==> src/rtl/alu_serial.sv <==
// alu_serial -- bit-serial ALU: a single 1-bit slice reused over WIDTH cycles,
// LSB first, with the carry held in a flop between bit positions.
// Operations: and, or, add, slt, each with optional a/b inversion
// (b_invert also supplies the bit-0 carry-in, so a + ~b + 1 gives subtract).
//
// Ports:
//   clk       rising-edge clock
//   rst       synchronous active-high reset
//   start     request, sampled only while idle
//   a_invert  invert operand a
//   b_invert  invert operand b and carry-in to bit 0
//   op        00 and, 01 or, 10 add, 11 slt
//   a, b      operands (latched on an accepted start)
//   busy      high while an operation is in progress
//   done      one-cycle pulse; result and flags valid
//   result    registered result
//   co        carry out of the MSB adder stage
//   overflow  signed overflow of the add/sub
//   zero      result == 0
module alu_serial #(
   parameter int unsigned WIDTH = 32
) (
   input  logic             clk,
   input  logic             rst,
   input  logic             start,
   input  logic             a_invert,
   input  logic             b_invert,
   input  logic [1:0]       op,
   input  logic [WIDTH-1:0] a,
   input  logic [WIDTH-1:0] b,
   output logic             busy,
   output logic             done,
   output logic [WIDTH-1:0] result,
   output logic             co,
   output logic             overflow,
   output logic             zero
);

   localparam int unsigned CW = (WIDTH > 1) ? $clog2(WIDTH) : 1;

   localparam logic [1:0] ST_IDLE = 2'd0;
   localparam logic [1:0] ST_RUN  = 2'd1;
   localparam logic [1:0] ST_FIN  = 2'd2;

   localparam logic [1:0] OP_AND = 2'b00;
   localparam logic [1:0] OP_OR  = 2'b01;
   localparam logic [1:0] OP_ADD = 2'b10;
   localparam logic [1:0] OP_SLT = 2'b11;

   localparam logic [CW-1:0] LAST_BIT = CW'(WIDTH - 1);

   logic [1:0]       state;
   logic [WIDTH-1:0] a_sh;
   logic [WIDTH-1:0] b_sh;
   logic             a_inv_q;
   logic             b_inv_q;
   logic [1:0]       op_q;
   logic             carry;
   logic [CW-1:0]    idx;
   logic [WIDTH-1:0] shreg;
   logic             cin_msb;
   logic             sum_msb;

   // Single-bit slice operating on the current LSB of the operand shifters.
   logic ai, bi, sum_bit, carry_nxt, bit_val;

   always_comb begin
      ai        = a_sh[0] ^ a_inv_q;
      bi        = b_sh[0] ^ b_inv_q;
      sum_bit   = ai ^ bi ^ carry;
      carry_nxt = (ai & bi) | (ai & carry) | (bi & carry);
      bit_val   = 1'b0;
      case (op_q)
         OP_AND:  bit_val = ai & bi;
         OP_OR:   bit_val = ai | bi;
         OP_ADD:  bit_val = sum_bit;
         OP_SLT:  bit_val = 1'b0;
         default: bit_val = 1'b0;
      endcase
   end

   // Completion: carry now holds the carry out of the MSB stage.
   logic             ovf_fin;
   logic             set_fin;
   logic [WIDTH-1:0] final_res;

   always_comb begin
      ovf_fin   = cin_msb ^ carry;
      set_fin   = sum_msb ^ ovf_fin;
      final_res = shreg;
      if (op_q == OP_SLT) begin
         final_res = {{(WIDTH-1){1'b0}}, set_fin};
      end
   end

   always_ff @(posedge clk) begin
      if (rst) begin
         state    <= ST_IDLE;
         a_sh     <= '0;
         b_sh     <= '0;
         a_inv_q  <= 1'b0;
         b_inv_q  <= 1'b0;
         op_q     <= OP_AND;
         carry    <= 1'b0;
         idx      <= '0;
         shreg    <= '0;
         cin_msb  <= 1'b0;
         sum_msb  <= 1'b0;
         busy     <= 1'b0;
         done     <= 1'b0;
         result   <= '0;
         co       <= 1'b0;
         overflow <= 1'b0;
         zero     <= 1'b1;
      end else begin
         case (state)
            ST_IDLE: begin
               done <= 1'b0;
               if (start) begin
                  a_sh    <= a;
                  b_sh    <= b;
                  a_inv_q <= a_invert;
                  b_inv_q <= b_invert;
                  op_q    <= op;
                  carry   <= b_invert;
                  idx     <= '0;
                  busy    <= 1'b1;
                  state   <= ST_RUN;
               end
            end

            ST_RUN: begin
               a_sh  <= a_sh >> 1;
               b_sh  <= b_sh >> 1;
               carry <= carry_nxt;
               // New bits enter at the MSB; after WIDTH shifts bit 0 is at position 0.
               shreg <= {bit_val, shreg[WIDTH-1:1]};
               idx   <= idx + 1'b1;
               if (idx == LAST_BIT) begin
                  cin_msb <= carry;
                  sum_msb <= sum_bit;
                  state   <= ST_FIN;
               end
            end

            ST_FIN: begin
               co       <= carry;
               overflow <= ovf_fin;
               result   <= final_res;
               zero     <= (final_res == '0);
               done     <= 1'b1;
               busy     <= 1'b0;
               state    <= ST_IDLE;
            end

            default: begin
               busy  <= 1'b0;
               done  <= 1'b0;
               state <= ST_IDLE;
            end
         endcase
      end
   end

endmodule

==> config.mk <==
export PLATFORM = asap7
export DESIGN_NAME = alu_serial
export DESIGN_NICKNAME = d
export VERILOG_FILES = /design/src/rtl/alu_serial.sv
export SDC_FILE = /design/constraint.sdc
export NUM_CORES = 1
export LEC_CHECK = 0
export ABC_AREA = 1
export BUFFER_PORTS_ARGS = -buffer_cell BUFx3_ASAP7_75t_R
export CORE_MARGIN = 1.2
export CORE_UTILIZATION = 53
export CORNER = WC
export CTS_BUF_LIST = BUFx8_ASAP7_75t_R BUFx16f_ASAP7_75t_R
export DETAILED_ROUTE_END_ITERATION = 16
export PLACE_DENSITY = 0.85
export SLEW_MARGIN = 25
export SYNTH_ARGS = -nofsm -noshare
export SYNTH_HDL_FRONTEND = slang
export SYNTH_SLANG_ARGS = --single-unit
==> constraint.sdc <==
# times in ps, capacitances in fF
create_clock -name clk -period 360 [get_ports clk]
set_clock_uncertainty 5 [all_clocks]
set_input_delay 72 -clock clk [delete_from_list [all_inputs] [get_ports clk]]
set_output_delay 72 -clock clk [all_outputs]
set_load 1 [all_outputs]
==> impl_metrics.env <==
export IMPL_status="complete, no violations"
export IMPL_fin_crit_sh_pct=99.81
export IMPL_cts_made_buffers=17
export IMPL_h_tree_depth=4
export IMPL_vias=7001
export IMPL_grt_overflow_total=0
export IMPL_drc=0
export IMPL_grt_max_degree=43
export IMPL_crit_slowest_cell="DFFHQNx1"
export IMPL_dpl_cell_area_um2=114.1
export IMPL_path_max_fanout=16
export IMPL_first_iter_violations=171
export IMPL_setup_violations=0
export IMPL_power_switching_uw=272.6
export IMPL_ys_seq_area_share_pct=40.43
export IMPL_synth_most_common_cell="DFFHQNx1"
export IMPL_arrival_ps=453
export IMPL_root_buffer="BUFx8"
export IMPL_clock_path_buffers=2
export IMPL_place_hpwl_mm=1.274
export IMPL_fillers=943
export IMPL_area_growth_pct=15.14
export IMPL_die_x_um=16.54
export IMPL_netlist_top_cells_area="DFFHQNx1 (40%), OA21x2 (11%), NOR2x1 (9.0%)"
export IMPL_synthCells=859
export IMPL_synth_avg_cell_area_um2=0.1234
export IMPL_r2r_end="b_sh[6]"
export IMPL_pwr_share_clk_pct=41.8
export IMPL_p_leak_nw=1678
export IMPL_hold_viol=0
export IMPL_r2r_cells=6
export IMPL_slew_violations=0
export IMPL_synth_nets=931
export IMPL_cap_violations=0
export IMPL_die_area_um2=273.6
export IMPL_yosysWarnings=1
export IMPL_cts_tree="built"
export IMPL_synth_top_area_share_pct=40.43
export IMPL_clk_latency_ps=112
export IMPL_relSlewSlack_pct=68.02
export IMPL_cp_slowest_stage_delay_ps=103
export IMPL_synth_ff_type="DFFHQNx1"
export IMPL_seqCellArea_um2=42.87
export IMPL_path_depth=6
export IMPL_io_pins=108
export IMPL_routed_wl_mm=1.826
export IMPL_synth_commonest_cells="DFFHQNx1 (147), OA21x2 (117), NOR2x1 (109), AO21x1 (85), BUFx2 (82)"
export IMPL_synthDistinctLibCells=24
export IMPL_placedCellCount=991
export IMPL_crit_buf_inv=2
export IMPL_setup_tns_final_ps=0
export IMPL_ant_nets=0
export IMPL_required_ps=453
export IMPL_place_congestion=0.5627
export IMPL_path_clk_slew_ps=18
export IMPL_hold_depth=3
export IMPL_peakVddDrop_uv=4126
export IMPL_stdcell_area_um2=122.1
export IMPL_coreArea_um2=194.1
export IMPL_vias_per_cell=6.764
export IMPL_sw_frac_of_total_pct=24.77
export IMPL_die_h_um=16.54
export IMPL_grt_pass1_vias=6476
export IMPL_hold_path_class="in -> reg"
export IMPL_async_flop_share_pct=0
export IMPL_tightest_slew_ps=102.3
export IMPL_fmax_mhz=2783
export IMPL_worstSetupPathType="reg -> reg"
export IMPL_period_needed_ps=359.3
export IMPL_post_route_util_pct=62.90
export IMPL_pwr_density_cell_mw_per_mm2=9015
export IMPL_multiInputGateArea_um2=49.06
export IMPL_seqPwrFrac_pct=41.0
export IMPL_yosysTopAreaCell="DFFHQNx1"
export IMPL_crit_start="state[0]"
export IMPL_start_kind="register"
export IMPL_fin_cells=1035
export IMPL_fp_row_count=51
export IMPL_p_comb_share_pct=17.2
export IMPL_grt_pass1_wl_mm=2.977
export IMPL_r2r_start="state[0]"
export IMPL_diodes=0
export IMPL_crit_family="flip-flops"
export IMPL_p_int_uw=826.2
export IMPL_syn_area_um2=106.0
export IMPL_cp_endpoint="b_sh[6]"
export IMPL_crit_chain="NOR2x2 > INVx6 > BUFx6f > NOR2x1 > AO21x1 > OA211x2"
export IMPL_nets=992
export IMPL_drive_above_1_share_pct=42.77
export IMPL_end_kind="register"
export IMPL_io_buffer_count=107
export IMPL_cts_sinks=147
export IMPL_synth_seq_cells=147
export IMPL_wl_per_cell_um=1.764
export IMPL_reg2reg_slack_ps=0.7
export IMPL_rsz0062_at_grt="yes"
export IMPL_start_util_pct=54.62
export IMPL_detail_route_first_pass_iterations=4
export IMPL_grt_usage_pct=8.040
worst register-to-register path, stage delays in order, from the launching register on:
cell and delay (ps):
DFFHQNx1 103, NOR2x2 51, INVx6 36, BUFx6f 48, NOR2x1 22, AO21x1 35
OA211x2 48
per-stage QoR:
step	worst slack, ps	power [mW]	hold WS (ps)
global route	-10.27	1.128	6.958
CTS	0.8466	1.103	5.827
finish	0.6951	1.100	7.508
detailed placement	-4.382	0.6446	73.04
global placement	0.6340	0.6432	71.96
floorplan	-12.08	0.6306	70.58
power groups by stage:
| stage | sequential, mW | clock, mW | combinational (mW) |
|---|---|---|---|
| after floorplan | 0.458 | 0 | 0.172 |
| after global placement | 0.460 | 0 | 0.183 |
| after detailed placement | 0.461 | 0 | 0.184 |
| after CTS | 0.451 | 0.464 | 0.188 |
| after global routing | 0.453 | 0.477 | 0.199 |
| final | 0.451 | 0.460 | 0.189 |
layout by cell type, fill, tap and decap left out, types with 25 or more instances in the layout:
cell type,synthesis,layout
NOR2x1,109,109
AO21x1,85,85
BUFx3,42,112
INVx1,78,79
BUFx6f,4,30
BUFx2,82,25
NAND2x1,74,73
DFFHQNx1,147,147
OA211x2,65,65
OA21x2,117,117
cells by family after synthesis:
family / after synthesis / synth area share (%)
AOI/OAI and AO/OA: 298 / 28.91
DFF: 147 / 40.43
buffers and inverters: 210 / 13.34
xor gates and xnor gates: 4 / 0.6051
adders and majority gates: 2 / 0.3163
and+or+nand+nor: 198 / 16.39
layer usage:
metal  GRT usage, %  share of wire, %  wire length [um]  vias up
M7                0                 0                 0        -
M4            2.718               8.2               149       80
M2            18.75                41               746     3702
M6                0                 0                 0        0
M3            14.84                47               850      337
M1                -                 -                 -     2882
M5            3.157               4.4                80        0
state kept, by name, indices dropped and copies added, names as in the netlist:
signal	count
a_inv_q	1
a_sh	32
b_inv_q	1
b_sh	32
busy	1
carry	1
cin_msb	1
co	1
done	1
idx	5
op_q	2
overflow	1
result	32
shreg	32
state	2
sum_msb	1
zero	1
worst min-delay path by stage:
stage,from,to,slack [ps]
floorplan,shreg[26],shreg[26],71
global placement,shreg[26],shreg[26],72
detailed placement,shreg[26],shreg[26],73
CTS,rst,shreg[26],6
global route,rst,shreg[26],7
finish,rst,shreg[26],8
repair_timing:
action	in CTS	in global routing
endpoints found under the hold margin	6	0
setup buffers	1	4
hold buffers	6	0
setup endpoints to repair	66	98
cloned	0	1
gates resized for setup	3	1
pin swaps	1	0
cell type report:
cell class	count	area share [%]
clock buffer	22	5.184
inverter	81	3.070
sequential	147	35.12
timing repair buffer	170	13.39
tap	102	2.437
timing repair inverter	1	0.07167
clock inverter	10	0.5375
multi-input combinational	502	40.19
Power figures use the tool's default switching activity.
